## src/rtl/fp_norm_pkg.sv

```systemverilog
// Shared widths, the S1 pipeline register format and the exponent adjustment
// used by the FP post-normalizer.
package fp_norm_pkg;

  localparam int MANT_IN_W_DEF  = 48;
  localparam int MANT_OUT_W_DEF = 26;
  localparam int EXP_IN_W_DEF   = 10;
  localparam int EXP_OUT_W_DEF  = 8;
  localparam int LZC_W_DEF      = $clog2(MANT_IN_W_DEF + 1);
  localparam int EXP_ADJ_W      = EXP_IN_W_DEF + 2;

  localparam logic [EXP_OUT_W_DEF-1:0] EXP_ONES = '1;

  typedef struct packed {
    logic [MANT_IN_W_DEF-1:0] mant;
    logic [EXP_IN_W_DEF-1:0]  exp;
    logic [LZC_W_DEF-1:0]     lzc;
    logic                     sel;
    logic                     valid;
  } s1_t;

  // Multiply results carry two integer bits, so they gain one exponent step.
  function automatic logic signed [EXP_ADJ_W-1:0] adjustExp(
    input logic [EXP_IN_W_DEF-1:0] expIn,
    input logic                    selIn,
    input logic [LZC_W_DEF-1:0]    lzc
  );
    logic signed [EXP_ADJ_W-1:0] ext;
    ext = {{2{expIn[EXP_IN_W_DEF-1]}}, expIn};
    return ext + (selIn ? EXP_ADJ_W'(0) : EXP_ADJ_W'(1)) - EXP_ADJ_W'(lzc);
  endfunction

endpackage

```

## src/rtl/fp_normalizer_pipe_lzc.sv

```systemverilog
// Parametrised combinational leading-zero counter built as a binary tree;
// an all-zero input reports a count equal to the input width.
module fp_lzc #(
  parameter int W     = 48,
  parameter int CNT_W = $clog2(W + 1)
) (
  input  logic [W-1:0]     data_i,
  output logic [CNT_W-1:0] count_o
);

  localparam int LEVELS = $clog2(W);
  localparam int P      = 1 << LEVELS;

  // Padding with ones below the data caps the count at W for a zero input.
  logic [P-1:0] padded;

  always_comb begin
    padded = '1;
    padded[P-1 -: W] = data_i;
  end

  for (genvar l = 0; l <= LEVELS; l++) begin : g_lvl
    logic [l:0] node [P >> l];
    if (l == 0) begin : g_leaf
      for (genvar i = 0; i < P; i++) begin : g_bit
        assign node[i] = ~padded[i];
      end
    end else begin : g_merge
      for (genvar j = 0; j < (P >> l); j++) begin : g_pair
        logic [l-1:0] hi;
        logic [l-1:0] lo;
        assign hi = g_lvl[l-1].node[2*j+1];
        assign lo = g_lvl[l-1].node[2*j];
        assign node[j] = hi[l-1] ? ({1'b0, hi} + {1'b0, lo}) : {1'b0, hi};
      end
    end
  end

  assign count_o = CNT_W'(g_lvl[LEVELS].node[0]);

endmodule

```

## src/rtl/fp_normalizer_pipe.sv

```systemverilog
// Two-stage post-normalizer for the FP mul/div datapath with valid/ready flow
// control. Define SUBNORMAL_EN to denormalize on underflow instead of flushing.
module fp_normalizer_pipe
  import fp_norm_pkg::*;
#(
  parameter int MANT_IN_W  = MANT_IN_W_DEF,
  parameter int MANT_OUT_W = MANT_OUT_W_DEF,
  parameter int EXP_IN_W   = EXP_IN_W_DEF,
  parameter int EXP_OUT_W  = EXP_OUT_W_DEF
) (
  input  logic                  clk,
  input  logic                  arst,
  input  logic                  en,
  input  logic                  valid_in,
  output logic                  ready_out,
  input  logic [MANT_IN_W-1:0]  mantisa_mul,
  input  logic [EXP_IN_W-1:0]   exponent_add,
  input  logic                  sel,
  output logic                  valid_out,
  input  logic                  ready_in,
  output logic [MANT_OUT_W-1:0] mantisa_normalize,
  output logic [EXP_OUT_W-1:0]  exponent_simple,
  output logic                  ovf,
  output logic                  unf,
  output logic                  zero
);

  localparam int LZC_W = $clog2(MANT_IN_W + 1);
  localparam int EW    = EXP_IN_W + 2;

  localparam logic [LZC_W-1:0]     LZC_ZERO = LZC_W'(MANT_IN_W);
  localparam logic signed [EW-1:0] OVF_LIM  = EW'((1 << EXP_OUT_W) - 1);
  localparam logic signed [EW-1:0] EXP_ZERO = '0;

  logic [LZC_W-1:0] lzc;
  s1_t              s1_q;

  logic                  v2_q;
  logic [MANT_OUT_W-1:0] mant_q, mant_d;
  logic [EXP_OUT_W-1:0]  exp_q, exp_d;
  logic                  ovf_q, ovf_d;
  logic                  unf_q, unf_d;
  logic                  zero_q, zero_d;

  logic adv1, adv2;

  logic [MANT_IN_W-1:0]  shifted;
  logic [MANT_OUT_W-1:0] normMant;
  logic signed [EW-1:0]  expAdj;

  fp_lzc #(.W(MANT_IN_W)) u_lzc (
    .data_i  (mantisa_mul),
    .count_o (lzc)
  );

  assign adv2      = !v2_q | ready_in;
  assign adv1      = !s1_q.valid | adv2;
  assign ready_out = en & adv1;

  always_ff @(posedge clk or posedge arst) begin
    if (arst) begin
      s1_q <= '0;
    end else if (ready_out) begin
      s1_q.valid <= valid_in;
      if (valid_in) begin
        s1_q.mant <= mantisa_mul;
        s1_q.exp  <= exponent_add;
        s1_q.lzc  <= lzc;
        s1_q.sel  <= sel;
      end
    end
  end

  // Bits below the kept window collapse into the sticky LSB.
  always_comb begin
    shifted  = s1_q.mant << s1_q.lzc;
    normMant = {shifted[MANT_IN_W-1 -: MANT_OUT_W-1], |shifted[MANT_IN_W-MANT_OUT_W:0]};
    expAdj   = adjustExp(s1_q.exp, s1_q.sel, s1_q.lzc);
  end

`ifdef SUBNORMAL_EN
  logic signed [EW-1:0]  denormShift;
  logic [MANT_OUT_W-1:0] lostMask;
  logic [MANT_OUT_W-1:0] subMant;

  localparam logic signed [EW-1:0] EXP_ONE   = EW'(1);
  localparam logic signed [EW-1:0] SHIFT_LIM = EW'(MANT_OUT_W);

  always_comb begin
    denormShift = EXP_ONE - expAdj;
    lostMask    = ~({MANT_OUT_W{1'b1}} << denormShift);
    subMant     = normMant >> denormShift;
    subMant[0]  = subMant[0] | (|(normMant & lostMask));
    if (denormShift >= SHIFT_LIM) begin
      subMant = {{(MANT_OUT_W-1){1'b0}}, |shifted};
    end
  end
`endif

  always_comb begin
    mant_d = normMant;
    exp_d  = expAdj[EXP_OUT_W-1:0];
    ovf_d  = 1'b0;
    unf_d  = 1'b0;
    zero_d = 1'b0;
    if (s1_q.lzc == LZC_ZERO) begin
      zero_d = 1'b1;
      mant_d = '0;
      exp_d  = '0;
    end else if (expAdj >= OVF_LIM) begin
      ovf_d  = 1'b1;
      mant_d = '0;
      exp_d  = EXP_ONES;
    end else if (expAdj <= EXP_ZERO) begin
      unf_d  = 1'b1;
      exp_d  = '0;
`ifdef SUBNORMAL_EN
      mant_d = subMant;
`else
      mant_d = '0;
`endif
    end
  end

  always_ff @(posedge clk or posedge arst) begin
    if (arst) begin
      v2_q   <= 1'b0;
      mant_q <= '0;
      exp_q  <= '0;
      ovf_q  <= 1'b0;
      unf_q  <= 1'b0;
      zero_q <= 1'b0;
    end else if (en & adv2) begin
      v2_q <= s1_q.valid;
      if (s1_q.valid) begin
        mant_q <= mant_d;
        exp_q  <= exp_d;
        ovf_q  <= ovf_d;
        unf_q  <= unf_d;
        zero_q <= zero_d;
      end
    end
  end

  assign valid_out         = v2_q;
  assign mantisa_normalize = mant_q;
  assign exponent_simple   = exp_q;
  assign ovf               = ovf_q;
  assign unf               = unf_q;
  assign zero              = zero_q;

endmodule

```

## config.mk

```make
export PLATFORM = asap7
export DESIGN_NAME = fp_normalizer_pipe
export DESIGN_NICKNAME = d
export VERILOG_FILES = /design/src/rtl/fp_norm_pkg.sv /design/src/rtl/fp_normalizer_pipe_lzc.sv /design/src/rtl/fp_normalizer_pipe.sv
export SDC_FILE = /design/constraint.sdc
export NUM_CORES = 1
export LEC_CHECK = 0
export ABC_CLOCK_PERIOD_IN_PS = 580
export BUFFER_PORTS_ARGS = -buffer_cell BUFx4_ASAP7_75t_R
export CAP_MARGIN = 15
export CORE_ASPECT_RATIO = 0.75
export CORE_MARGIN = 1.5
export CORE_UTILIZATION = 35
export CORNER = TC
export CTS_CLUSTER_SIZE = 16
export DETAILED_ROUTE_END_ITERATION = 10
export PLACE_DENSITY = 0.54
export SLEW_MARGIN = 0
export SYNTH_ARGS = -nofsm -noshare
export SYNTH_HDL_FRONTEND = slang
export SYNTH_SLANG_ARGS = --single-unit
export TNS_END_PERCENT = 30
```

## constraint.sdc

```tcl
# times in ps, capacitances in fF
create_clock -name clk -period 580 [get_ports clk]
set_input_delay 58 -clock clk [delete_from_list [all_inputs] [get_ports clk]]
set_output_delay 58 -clock clk [all_outputs]
set_load 1 [all_outputs]
```

==> results summary, run 1 <==
The transition at the pin with the smallest max-transition slack is 319.7 ps. The number of routed nets with antenna violations came out at 0. The number of setup buffers added after CTS is 0.

The flow ran to the end, and the final reports show no timing, DRC or antenna violations. The total chip power is 0.9276 mW. The die is 25.60 µm wide.

The depth of the worst register-to-register path came out at 13. The path with the worst hold slack has its endpoint at s1_q[17]. The count of state elements after synthesis is 104. The cts-stage hold buffer count came out at 0. In the post-synthesis netlist, the biggest area contributors are DFFASRHQNx1_ASAP7_75t_R 29%, OA211x2_ASAP7_75t_R 10%, OA21x2_ASAP7_75t_R 7.8%. The flop-to-flop setup slack is 32 ps.

The number of standard-cell rows in the floorplan is 62. The routed wire length came out at 3388 µm. The pin count of the biggest net entering global routing came out at 127. The global-route usage over all layers is 7.887%. The count of cells along the worst hold path came out at 2. The number of clock sinks is 104.

The netlist uses 40 different library cells. The average size of a mapped cell came out at 0.1185 µm². The via count of the first global-routing pass was ~9500. Setup repair after global routing left no endpoint under its margin. The area share of the largest cell type after synthesis came out at 29.41%.

The net switching power came out at 0.3566 mW. The clock root buffer is BUFx8_ASAP7_75t_R. The clock network fraction of total power is 15.5%.

The internal cell power is about 0.57 mW. The placed cell area came out at 149.4 µm². For this configuration, the core starts out at a cell density of between 30% and 40%. The worst max-slew margin expressed relative to the limit came out at 0.08981%.

The largest voltage drop on the vdd net came out at roughly 1.6 mV. The die height is 19.95 µm. The tool flagged a number of max-cap violations equal to 0.

The post-place setup slack came out at -12.06 ps. The power density over the cells came out at 6117 nW/µm². In the routed layout, each cell is associated on average with a via count of 7.665. The total number of yosys warnings is 1. Sequential elements use 29.41% of the synthesized area. The worst setup path is of the reg2reg kind.

TritonCTS created 9 clock buffers. The signal on the critical path passes through XOR2x2 > NOR2x1 > FAx1 > FAx1 > BUFx3 > AND4x1 > OR4x2 > AOI211x1 > AO221x1 > OR3x1 > AND5x1 > AND2x2 > AO32x1. The final critical-path required period came out at 548.0 ps. The largest total area in the synthesized netlist belongs to DFFASRHQNx1_ASAP7_75t_R.

In this run the worst path has a maximum fanout of 11. Relative to the synthesized area, the layout overhead comes to 13.13%. The slowest stage cell on the critical path is DFFASRHQNx1_ASAP7_75t_R. The hold path startpoint is exponent_add[9]. Between clock sinks in the finished design, the worst skew comes to 6.309 ps. The H-tree depth came out at 3. TritonCTS built the clock tree. The startpoint identified for the worst register-to-register timing path is s1_q[1].

Post-CTS repair changed the size of 0 cells. In this run, the number of DRC markers left after iteration 0 of detailed routing was 349. The summed instance area of the synthesized netlist came out at 134.0 µm².

The required time at the endpoint of the critical path is approximately 620 ps. The DRC violation count after routing came out at 0. The core region is ~380 µm². The worst min-delay path category is in2reg. The most numerous cell type found on the critical path is FAx1_ASAP7_75t_R. The minimum hold slack is 28.83 ps. The via count of the routed design is 10920. The setup slack after layout came out at about 32 ps. The net count reported at finish is 1373. The largest buffer count on any clock path came out at 2. The combinational fraction of design power is 56.9%. The final-report hold violation count is 0. After detailed routing, the average wire length per cell comes to 2.378 µm. The synthesized netlist cell count is ~1100. The worst setup path is launched from a register. The insertion delay to the later sink of the worst-skew pair came out at 60 ps. The number of antenna diodes came out at 0. The final estimated routing congestion in global placement is 0.5810.

The sum of overflow across all layers after global routing came out at 0. The count of TritonRoute iterations in the first routing pass came out at 4. The post-route clock period utilization came out at 94.49%.

The global-route wire length before repair is 5131 µm. The max-slew violation count came out at 0. At the worst endpoint, the arrival time is 587 ps. The clock slew at the register clock pins of the worst setup and hold paths came out at 20 ps. The fraction of layout cells with a size suffix above 1 is between 30% and 40%. Port buffering added 102 buffers. STA classifies the critical path endpoint as a register. The switching portion of total power is 38.44%. The delay of the slowest cell on the worst path came out at 70 ps. The overall die area is 510.6 µm². The highest clock rate came out at 1825 MHz.

The leakage power total is roughly 120 nW. approximately 100 I/O pins were placed. The HPWL after detailed placement is 2618 µm. The final-layout setup total negative slack is 0 ps. The total of endpoints with negative setup slack in the final report is 0.

In this run the critical register-to-register path is captured at mantisa_normalize[9]. The cell area after layout is 151.6 µm². The relative contribution of sequential cells to total power came out at between 20% and 30%.
-- layout make-up --
cell class                 count  area, µm²
sequential                   104      39.42
multi-input combinational    798      81.79
clock buffer                  11      1.925
clock inverter                 4     0.3499
timing repair buffer         134      13.56
tie                          104      4.549
tap                          124      3.616
inverter                     146      6.430
fill                        2047      226.2
-- synthesized netlist by cell type, drive strengths merged --
cell type / count
INV: 146
OA211: 115
DFFASRHQN: 104
AO21: 103
OA21: 102
NAND2: 99
BUF: 82
OR3: 78
OR2: 61
AND3: 40
AND2: 37
AO32: 30
AOI21: 24
OR4: 19
NOR2: 14
FA: 12
XNOR2: 10
OAI21: 9
XOR2: 7
AND4: 5
AO22: 5
AOI211: 5
AO221: 4
AOI22: 4
AND5: 3
AO211: 2
NAND3: 2
NOR3: 2
OR5: 2
AO31: 1
OA31: 1
OA33: 1
OAI22: 1
TIEHI: 1
-- power by group through the flow --
stage | registers, mW | clock network, mW | logic, mW
after detailed placement | 0.261 | 0 | 0.527
final | 0.256 | 0.144 | 0.528
after CTS | 0.256 | 0.147 | 0.528
after global routing | 0.259 | 0.153 | 0.553
after global placement | 0.261 | 0 | 0.526
after floorplan | 0.257 | 0 | 0.431
-- state kept, by name, summed over array words and instances (netlist names) --
signal / flops
ovf: 1
s1_q: 66
valid_out: 1
exponent_simple: 8
unf: 1
zero: 1
mantisa_normalize: 26
-- metal layers --
layer	vias up	GRT usage, %	share of wire (%)	routed length, µm
M1	4163	-	-	-
M2	6173	21.88	48	1627
M3	517	13.56	42	1437
M4	70	1.709	6.8	232
M5	0	1.576	2.7	91
M6	0	0	0	0
M7	-	0	0	0
-- worst max path at each step --
stage / to / startpoint / depth (start not counted) / slack, ps
floorplan: exponent_simple[0] / s1_q[3] / 16 / 3
global placement: s1_q[6] / mantisa_mul[21] / 21 / -10
detailed placement: s1_q[6] / mantisa_mul[21] / 21 / -12
CTS: mantisa_normalize[9] / s1_q[1] / 13 / 32
global route: mantisa_normalize[9] / s1_q[1] / 13 / 12
finish: mantisa_normalize[9] / s1_q[1] / 13 / 32
-- cells in the final DEF, fill, tap and decap left out, drive strengths merged, types with 2 or more instances in the layout --
| cell | instances |
|---|---|
| XOR2 | 7 |
| OR2 | 61 |
| OAI21 | 9 |
| AO32 | 30 |
| NOR2 | 14 |
| AOI21 | 24 |
| AOI22 | 4 |
| AND3 | 40 |
| NOR3 | 2 |
| AND5 | 3 |
| NAND3 | 2 |
| OR4 | 19 |
| OR5 | 2 |
| AO22 | 5 |
| NAND2 | 99 |
| OA211 | 115 |
| INV | 150 |
| AOI211 | 5 |
| AO221 | 4 |
| DFFASRHQN | 104 |
| TIEHI | 104 |
| AO211 | 2 |
| XNOR2 | 10 |
| OR3 | 78 |
| AND4 | 5 |
| BUF | 145 |
| AND2 | 37 |
| FA | 12 |
| OA21 | 102 |
| AO21 | 103 |
-- worst max-delay path: cells and delay by family, from the launching register on --
family                   cells  cell delay [ps]
buffers and inverters        1               34
XOR/XNOR                     1               43
AND/OR/NAND/NOR              6              217
adder cells (fa/ha/maj)      2               80
flip-flops                   1               70
AO/OA/AOI/OAI                3               83
-- through the flow --
step | util, % | instances
finish | 40.13 | 1425
global route | 40.13 | 1425
detailed placement | 39.53 | 1410
floorplan | - | 1234
global placement | 39.53 | 1410
CTS | 40.13 | 1425
-- kinds of logic (layout without fill, tap and decap cells) --
kind of cell,Yosys count,in the layout,share of synthesized area (%)
DFF,104,104,29.41
xor gates and xnor gates,17,17,2.056
and+or+nand+nor,362,362,24.23
adders and majority gates,12,12,1.827
other,1,104,0.03263
buffers and inverters,228,295,9.539
AOI/OAI and AO/OA,407,407,32.90
Note: power is estimated with default switching activity, not from simulation.
==> inputs of run 2 (changes only) <==
--- a/config.mk
+++ b/config.mk
@@ -15,8 +15,10 @@
 export CTS_CLUSTER_SIZE = 16
 export DETAILED_ROUTE_END_ITERATION = 10
 export PLACE_DENSITY = 0.54
-export SLEW_MARGIN = 0
+export SLEW_MARGIN = 30
 export SYNTH_ARGS = -nofsm -noshare
 export SYNTH_HDL_FRONTEND = slang
+export SYNTH_HIERARCHICAL = 1
+export SYNTH_MINIMUM_KEEP_SIZE = 0
 export SYNTH_SLANG_ARGS = --single-unit
 export TNS_END_PERCENT = 30
==> run 2 against run 1 <==
Compared with the run above:
- synthesized cell count grew 1.6%
- via count increased by 2.1%
- first-iteration DRC count down 7.7%
- non-clock buffer count is 3 lower
- clock skew down 1.5 ps
==> results summary, run 2 <==
The flow ran to the end, and the final reports show no timing, DRC or antenna violations. The M3 layer wire length in the routed design is 1531 µm (+6.5%). The wire length per cell came to 2.464 µm (+3.6%). The net count reported at finish came out at 1384 (+0.80%).

The switching portion of total power is 40.44% (+2.0 points). The minimum hold slack is 26.39 ps (-2.441 ps). The post-route clock period utilization came to 90.85% (-3.6 points). STA classifies the critical path endpoint as a register. The post-CTS repair timing setup buffer count came to 0 (unchanged). The combinational fraction of design power is 62.1% (+5.2 points). The post-cts sizing count is 0 (unchanged). The library cell used most frequently in the layout, excluding fill and tap cells, is AO21x1_ASAP7_75t_R. The total of buffers placed on input and output ports is 102 (unchanged).

The floorplan die width came out at 25.73 µm (+0.52%). The number of CTS-inserted buffers came out at 9 (unchanged). The worst max-slew margin expressed relative to the limit came out at 42.81% (+43 points). The fraction of layout cells with a size suffix above 1 came out at 36.58% (-1.0 points).

The H-tree depth came to 3 (unchanged). The synthesized netlist cell count came out at 1149 (+1.6%). The sum of overflow across all layers after global routing is 0 (unchanged). The leading area contributor after synthesis is DFFASRHQNx1_ASAP7_75t_R.

The tree is rooted in a BUFx8_ASAP7_75t_R. The final-report hold violation count is 0 (unchanged). The summed instance area of the synthesized netlist was 135.6 µm² (+1.2%). The net switching power came out at 0.4255 mW (+19%). The transition at the pin with the smallest max-transition slack came out at 183.0 ps (-136.7 ps). The number of library cell types mapped by synthesis is 45 (+13%). The placed cell area was 150.2 µm² (+0.53%).

The pin count of the biggest net entering global routing is 69 (-46%). The cell area after layout is 153.1 µm² (+0.97%). The global-route wire length before repair is 5397 µm (+5.2%).

The max-slew violation count came to 0 (unchanged). The library cells used most frequently in the layout, excluding fill and tap cells, are 191 x AO21x1_ASAP7_75t_R, 153 x INVx1_ASAP7_75t_R, 130 x OA21x2_ASAP7_75t_R. The leakage power total is 112.9 nW (-3.0%). Ranked by total cell area, the synthesized netlist is headed by DFFASRHQNx1_ASAP7_75t_R 29%, AO21x1_ASAP7_75t_R 12%, OA21x2_ASAP7_75t_R 9.8%. The area of the multi-input gates is 82.73 µm² (+1.1%).

The area taken by flip-flops and latches came to 39.42 µm² (unchanged). The routed wire length is 3546 µm (+4.7%). The HPWL after detailed placement is 2729 µm (+4.2%). The final estimated routing congestion in global placement came out at 0.5659 (-2.6%). The number of flip-flops in the largest register is 66 (unchanged).

The most instantiated flip-flop cell in the synthesis netlist is DFFASRHQNx1_ASAP7_75t_R. The proportion of register bits with asynchronous set or reset after synthesis came to 100.0% (unchanged). The via count of the first global-routing pass came out at 9560 (+1.1%). The highest clock rate was 1898 MHz (+4.0%). The register bank with the most flops is s1_q. The count of state elements after synthesis is 104 (unchanged). The number of inserted filler cells in the final layout came out at 2081 (+1.7%). The die height is 20.05 µm (+0.50%). The sequential fraction of the synthesis area came out at 29.07% (-0.34 points). The average size of a mapped cell came out at 0.1180 µm² (-0.41%). The internal cell power is 0.6266 mW (+9.8%).

The placeable core region is 379.7 µm² (+0.48%). The final critical-path required period came out at 527.0 ps (-21.08 ps). The count of TritonRoute iterations in the first routing pass came to 4 (unchanged). The worst min-delay path category is in2reg.

The DRC violation count after routing is 0 (unchanged). In the synthesized netlist, the cells that appear most often are 191 x AO21x1_ASAP7_75t_R, 154 x INVx1_ASAP7_75t_R, 130 x OA21x2_ASAP7_75t_R, 104 x DFFASRHQNx1_ASAP7_75t_R, 79 x NAND2x1_ASAP7_75t_R. The number of antenna diodes is 0 (unchanged). The max-capacitance violation count came out at 0 (unchanged). The number of routed nets with antenna violations is 0 (unchanged). The number of clock sinks is 104 (unchanged). The average vias per placed instance is 7.748 (+1.1%). The relative contribution of sequential cells to total power is 24.1% (-3.5 points). In the post-synthesis netlist, the cell with the most instances is AO21x1_ASAP7_75t_R. The worst setup path is launched from a primary input.

The global-route usage over all layers is 8.114% (+0.23 points). The clock network fraction of total power came out at 13.8% (-1.7 points). The power density over the cells is 6872 nW/µm² (+12%).

The top-level I/O count came to 103 (unchanged). Compared with the post-synthesis result, the final layout area differs by 12.90%. The total chip power is 1.052 mW (+13%). TritonCTS built the clock tree. The critical-path maximum fanout came out at 2 (-9). The largest buffer count on any clock path came to 2 (unchanged). The total of endpoints with negative setup slack in the final report came out at 0 (unchanged).

The wire length on M4 is 267 µm (+15%). The wire length the detailed router placed on M2 came out at 1661 µm (+2.1%). The total number of yosys warnings is 33 (+32). The clock slew at the register clock pins of the worst setup and hold paths came out at 21 ps (about the same). The number of standard-cell rows in the floorplan is 62 (unchanged). The via count of the routed design came to 11150 (+2.1%). The starting utilization of the core area is 35.72% (+0.25 points). The insertion delay to the later sink of the worst-skew pair was 60 ps (about the same). Setup repair after global routing left no endpoint under its margin. The largest voltage drop on the vdd net came out at 2.004 mV (+28%). The cts-stage hold buffer count came out at 0 (unchanged). The number of design-rule violations left by the first detailed-router iteration came out at 322 (-7.7%). The required time at the endpoint of the critical path came to 632 ps (+13 ps). The setup path with the least slack is of type in2reg.

The arrival time reported for the critical path endpoint was 579 ps (-9 ps). The area share of the largest cell type after synthesis is 29.07% (-0.34 points). The worst setup skew after layout came out at 4.800 ps (-1.510 ps). The overall die area is 515.8 µm² (+1.0%).
[run 2: changes by cell type in the layout (fill, tap and decap cells not counted), moves of 16 or more]
cell,change
OA21x2_ASAP7_75t_R,+28
OA211x2_ASAP7_75t_R,-44
NAND2x1_ASAP7_75t_R,-20
AND2x2_ASAP7_75t_R,+28
AO21x1_ASAP7_75t_R,+89
AND3x1_ASAP7_75t_R,-16
OR2x2_ASAP7_75t_R,-36
OR3x1_ASAP7_75t_R,-45
[run 2: final cells by class]
cell class	instances	share of cell area, %
tap	124	2.361
clock buffer	11	1.190
sequential	104	25.75
timing repair buffer	131	8.875
tie	104	2.971
inverter	156	4.504
clock inverter	5	0.3237
multi-input combinational	804	54.03
[run 2: cells by family (layout without fill, tap and decap cells)]
family          after synthesis  count (layout)  share of synthesized area (%)
simple gates                284             284                          19.30
flops                       104             104                          29.07
compound gates              488             488                          37.59
buf+inv                     240             303                          9.901
xor+xnor                     21              21                          2.505
other cells                   1             104                        0.03225
fa+ha+maj                    11              11                          1.602
[run 2: final timing paths]
path	startpoint	endpoint	slack, ps	cells past startpoint
worst max-delay path	mantisa_mul[36]	s1_q[6]	53	19
worst min-delay path	exponent_add[7]	s1_q[15]	26	2
worst max register to register	s1_q[13]	mantisa_normalize[3]	56	12
worst min register to register	zero	zero	61	1
max in group asynchronous	arst	s1_q[4]	439	3
min in group asynchronous	arst	exponent_simple[2]	27	2
[run 2: layer usage]
layer | track usage [%] | share of wire [%]
M7 | 0 | 0
M6 | 0 | 0
M5 | 1.744 | 2.4
M4 | 1.908 | 7.5
M3 | 13.96 | 43
M2 | 22.25 | 47
[run 2: power groups by stage]
stage | Sequential [mW] | Clock [mW] | Combinational (mW)
floorplan | 0.253 | 0 | 0.552
global placement | 0.258 | 0 | 0.650
detailed placement | 0.259 | 0 | 0.651
CTS | 0.254 | 0.148 | 0.652
global route | 0.256 | 0.154 | 0.687
finish | 0.253 | 0.145 | 0.654
[run 2: critical path, cell delays in order]
cell and delay [ps]:
BUFx4_ASAP7_75t_R 23, OR4x1_ASAP7_75t_R 42, INVx1_ASAP7_75t_R 14, AO32x1_ASAP7_75t_R 34, AND3x1_ASAP7_75t_R 27, INVx1_ASAP7_75t_R 11
FAx1_ASAP7_75t_R 47, AO21x1_ASAP7_75t_R 34, FAx1_ASAP7_75t_R 54, INVx1_ASAP7_75t_R 19, AOI21x1_ASAP7_75t_R 17, FAx1_ASAP7_75t_R 26
INVx1_ASAP7_75t_R 17, FAx1_ASAP7_75t_R 23, INVx1_ASAP7_75t_R 17, FAx1_ASAP7_75t_R 26, XNOR2x2_ASAP7_75t_R 41, OA21x2_ASAP7_75t_R 23
OA21x2_ASAP7_75t_R 23
[run 2: metrics by stage]
step           utilization [%]  worst slack [ps]  TNS [ps]  std cells
2_1_floorplan                -             23.91         0       1252
6_report                 40.33             53.05         0       1439
5_1_grt                  40.33             31.36         0       1439
4_1_cts                  40.16             54.72         0       1437
3_5_place_dp             39.55            -6.248    -6.248       1421
3_3_place_gp             39.55            -1.566    -1.566       1421
==> inputs of run 3 (changes only) <==
--- a/config.mk
+++ b/config.mk
@@ -18,7 +18,5 @@
 export SLEW_MARGIN = 30
 export SYNTH_ARGS = -nofsm -noshare
 export SYNTH_HDL_FRONTEND = slang
-export SYNTH_HIERARCHICAL = 1
-export SYNTH_MINIMUM_KEEP_SIZE = 0
 export SYNTH_SLANG_ARGS = --single-unit
 export TNS_END_PERCENT = 30
==> run 3 against run 2 <==
Compared with the run above:
- first-iteration DRC count rose by 11%
- critical path depth fell by 6
- worst hold slack got worse by 8.4 ps
- clock-buffer cell count did not move
- sequential share of layout area rose by 0.054 points
- clock skew rose by 1.4 ps
- cell count fell by 0.69%
- setup slack got worse by 22 ps
- critical path type is now reg2reg
==> results summary, run 3 (same netlist as run 1, synthesis figures left out) <==
The final-report hold violation count came to 0 (unchanged). The setup slack after layout came to 31.12 ps (-21.93 ps). The leakage power total came to 118.5 nW (+4.9%). The max-capacitance violation count is 0 (unchanged). The max-slew violation count came out at 0 (unchanged). The final critical-path required period came out at 548.9 ps (+21.93 ps). The number of design-rule violations left by the first detailed-router iteration is 356 (+11%). The number of antenna diodes is 0 (unchanged). The cell sitting at the root of the clock tree is a BUFx8_ASAP7_75t_R. The highest clock rate is 1822 MHz (-4.0%). The net switching power is 0.3574 mW (-16%). The critical-path maximum fanout is 11 (+9). The insertion delay to the later sink of the worst-skew pair came out at 60 ps (about the same). The sum of overflow across all layers after global routing came out at 0 (unchanged). The M4 capacity usage during global routing is 1.709% (-0.20 points). The combinational fraction of design power came out at 57.1% (-5.0 points). The transition at the pin with the smallest max-transition slack was 187.6 ps (+4.602 ps).

The routed wire length is 3392 µm (-4.3%). The number of CTS-inserted buffers is 9 (unchanged). The power density over the cells was 6095 nW/µm² (-11%). The via count of the first global-routing pass was 9460 (-1.0%).

The pin count of the biggest net entering global routing was 127 (+84%). The average vias per placed instance came out at 7.696 (-0.66%). The CTS tree is built. The most common cell after layout, fill and taps aside is INVx1_ASAP7_75t_R. The flow ran to the end, and the final reports show no timing, DRC or antenna violations. The final estimated routing congestion in global placement is 0.5810 (+2.7%). The arrival time reported for the critical path endpoint is 588 ps (+10 ps). The count of TritonRoute iterations in the first routing pass is 4 (unchanged). The clock slew at the register clock pins of the worst setup and hold paths came out at 25 ps (+4 ps). The minimum hold slack is 17.96 ps (-8.435 ps). The placeable core region was 377.9 µm² (-0.48%). The kind of end point of the critical path is a register. The M2 usage in global routing came out at 21.88% (-0.36 points). The net count reported at finish is 1377 (-0.51%). The starting utilization of the core area is 35.48% (-0.25 points). The total of endpoints with negative setup slack in the final report is 0 (unchanged).

The relative contribution of sequential cells to total power came to 27.4% (+3.3 points). The overall die area came out at 510.6 µm² (-1.0%). The total of buffers placed on input and output ports came to 102 (unchanged). The worst setup skew after layout is 6.224 ps (+1.425 ps).

In this run the worst hold path is classified as in2async. The via count of the routed design is 11000 (-1.4%). Ranked by flip-flop count, first place goes to s1_q. The required time at the endpoint of the critical path is 619 ps (-12 ps). The worst max-slew margin expressed relative to the limit is 41.37% (-1.4 points). The final-layout setup total negative slack came out at 0 ps (unchanged).

Leaving out fill and tap cells, the most frequent cells in the layout are 144 x INVx1_ASAP7_75t_R, 115 x OA211x2_ASAP7_75t_R, 104 x DFFASRHQNx1_ASAP7_75t_R, 104 x TIEHIx1_ASAP7_75t_R. The layout-stage area growth over the synthesis result came out at 13.99%. The number of flip-flops in the largest register came out at 66 (unchanged). The global-route track usage on M3 is 13.56% (-0.40 points). The fraction of layout cells with a size suffix above 1 is 37.78% (+1.2 points). The H-tree depth came out at 3 (unchanged).

The HPWL after detailed placement is 2618 µm (-4.0%). The largest buffer count on any clock path is 2 (unchanged). The global-route wire length before repair came out at 5131 µm (-4.9%). The switching portion of total power is 38.38% (-2.1 points). After global routing, the most crowded layer is M2. The critical path is of the reg2reg type. The post-route clock period utilization came out at 94.64% (+3.8 points). The DRC violation count after routing came out at 0 (unchanged).

The global-route usage over all layers came to 7.887% (-0.23 points). The internal cell power came out at 0.5737 mW (-8.4%). The die height is 19.95 µm (-0.50%). The clock network fraction of total power was 15.5% (+1.7 points). The number of routed nets with antenna violations is 0 (unchanged). The launching element type of the critical path is a register. The top-level I/O count is 103 (unchanged). The largest voltage drop on the vdd net came out at 1.575 mV (-21%). The floorplan die width is 25.60 µm (-0.52%). The post-place setup slack is -12.06 ps (-5.814 ps). Setup repair after global routing left no endpoint under its margin. The wire length per cell came to 2.374 µm (-3.7%).

The number of clock sinks came out at 104 (unchanged). The number of standard-cell rows in the floorplan came to 62 (unchanged).
run 3: cell types whose count changed in the layout (fill, tap and decap cells not counted), moves of 20 or more:
cell,change
OR2x2_ASAP7_75t_R,+36
AO21x1_ASAP7_75t_R,-89
OR3x1_ASAP7_75t_R,+45
OA211x2_ASAP7_75t_R,+44
OA21x2_ASAP7_75t_R,-28
NAND2x1_ASAP7_75t_R,+20
AND2x2_ASAP7_75t_R,-28
run 3: power groups by stage:
stage | Clock [mW] | Sequential [mW] | Combinational [mW]
finish | 0.144 | 0.256 | 0.532
detailed placement | 0 | 0.261 | 0.527
CTS | 0.147 | 0.256 | 0.528
floorplan | 0 | 0.257 | 0.431
global placement | 0 | 0.261 | 0.526
global route | 0.153 | 0.259 | 0.556
run 3: worst paths after layout:
check | from | to | slack [ps] | depth (start not counted)
worst max register to register | s1_q[1] | mantisa_normalize[9] | 31 | 13
worst max-delay path | s1_q[1] | mantisa_normalize[9] | 31 | 13
min in group clk | valid_in | s1_q[0] | 29 | 2
worst min-delay path | arst | exponent_simple[5] | 18 | 3
max in group asynchronous | arst | s1_q[42] | 441 | 5
worst min register to register | exponent_simple[0] | exponent_simple[0] | 57 | 1
run 3: timing repair:
item | 4_1_cts | 5_1_grt
setup buffers | 0 | 0
hold buffers | 0 | 1
gates resized for setup | 0 | 0
setup endpoints to repair | 0 | 0
endpoints found under the hold margin | 0 | 2
run 3: metal layers:
| layer | vias up | routed length (µm) |
|---|---|---|
| M1 | 4171 | - |
| M2 | 6225 | 1633 |
| M3 | 530 | 1440 |
| M4 | 72 | 224 |
| M5 | 0 | 93 |
| M6 | 0 | 0 |
| M7 | - | 0 |
run 3: critical path, cell delays in order, from the launching register on:
cell	delay, ps
DFFASRHQNx1_ASAP7_75t_R	70
XOR2x2_ASAP7_75t_R	43
NOR2x1_ASAP7_75t_R	14
FAx1_ASAP7_75t_R	43
FAx1_ASAP7_75t_R	36
BUFx3_ASAP7_75t_R	34
AND4x1_ASAP7_75t_R	20
OR4x2_ASAP7_75t_R	57
AOI211x1_ASAP7_75t_R	18
AO221x1_ASAP7_75t_R	41
OR3x1_ASAP7_75t_R	27
AND5x1_ASAP7_75t_R	66
AND2x2_ASAP7_75t_R	34
AO32x1_ASAP7_75t_R	25
run 3: per-stage QoR:
stage	area, µm²	utilization [%]	power (mW)	cells
global route	152.8	40.44	0.9677	1429
CTS	151.6	40.13	0.9314	1425
global placement	149.4	39.53	0.7864	1410
detailed placement	149.4	39.53	0.7877	1410
floorplan	138.6	-	0.6879	1234
finish	152.8	40.44	0.9313	1429
run 3: cell type report:
cell class                 instances  area [µm²]
tap                              124       3.616
clock buffer                      11       1.925
tie                              104       4.549
timing repair buffer             138       14.71
fill                            2051       225.1
clock inverter                     4      0.3499
multi-input combinational        798       81.79
inverter                         146       6.430
sequential                       104       39.42
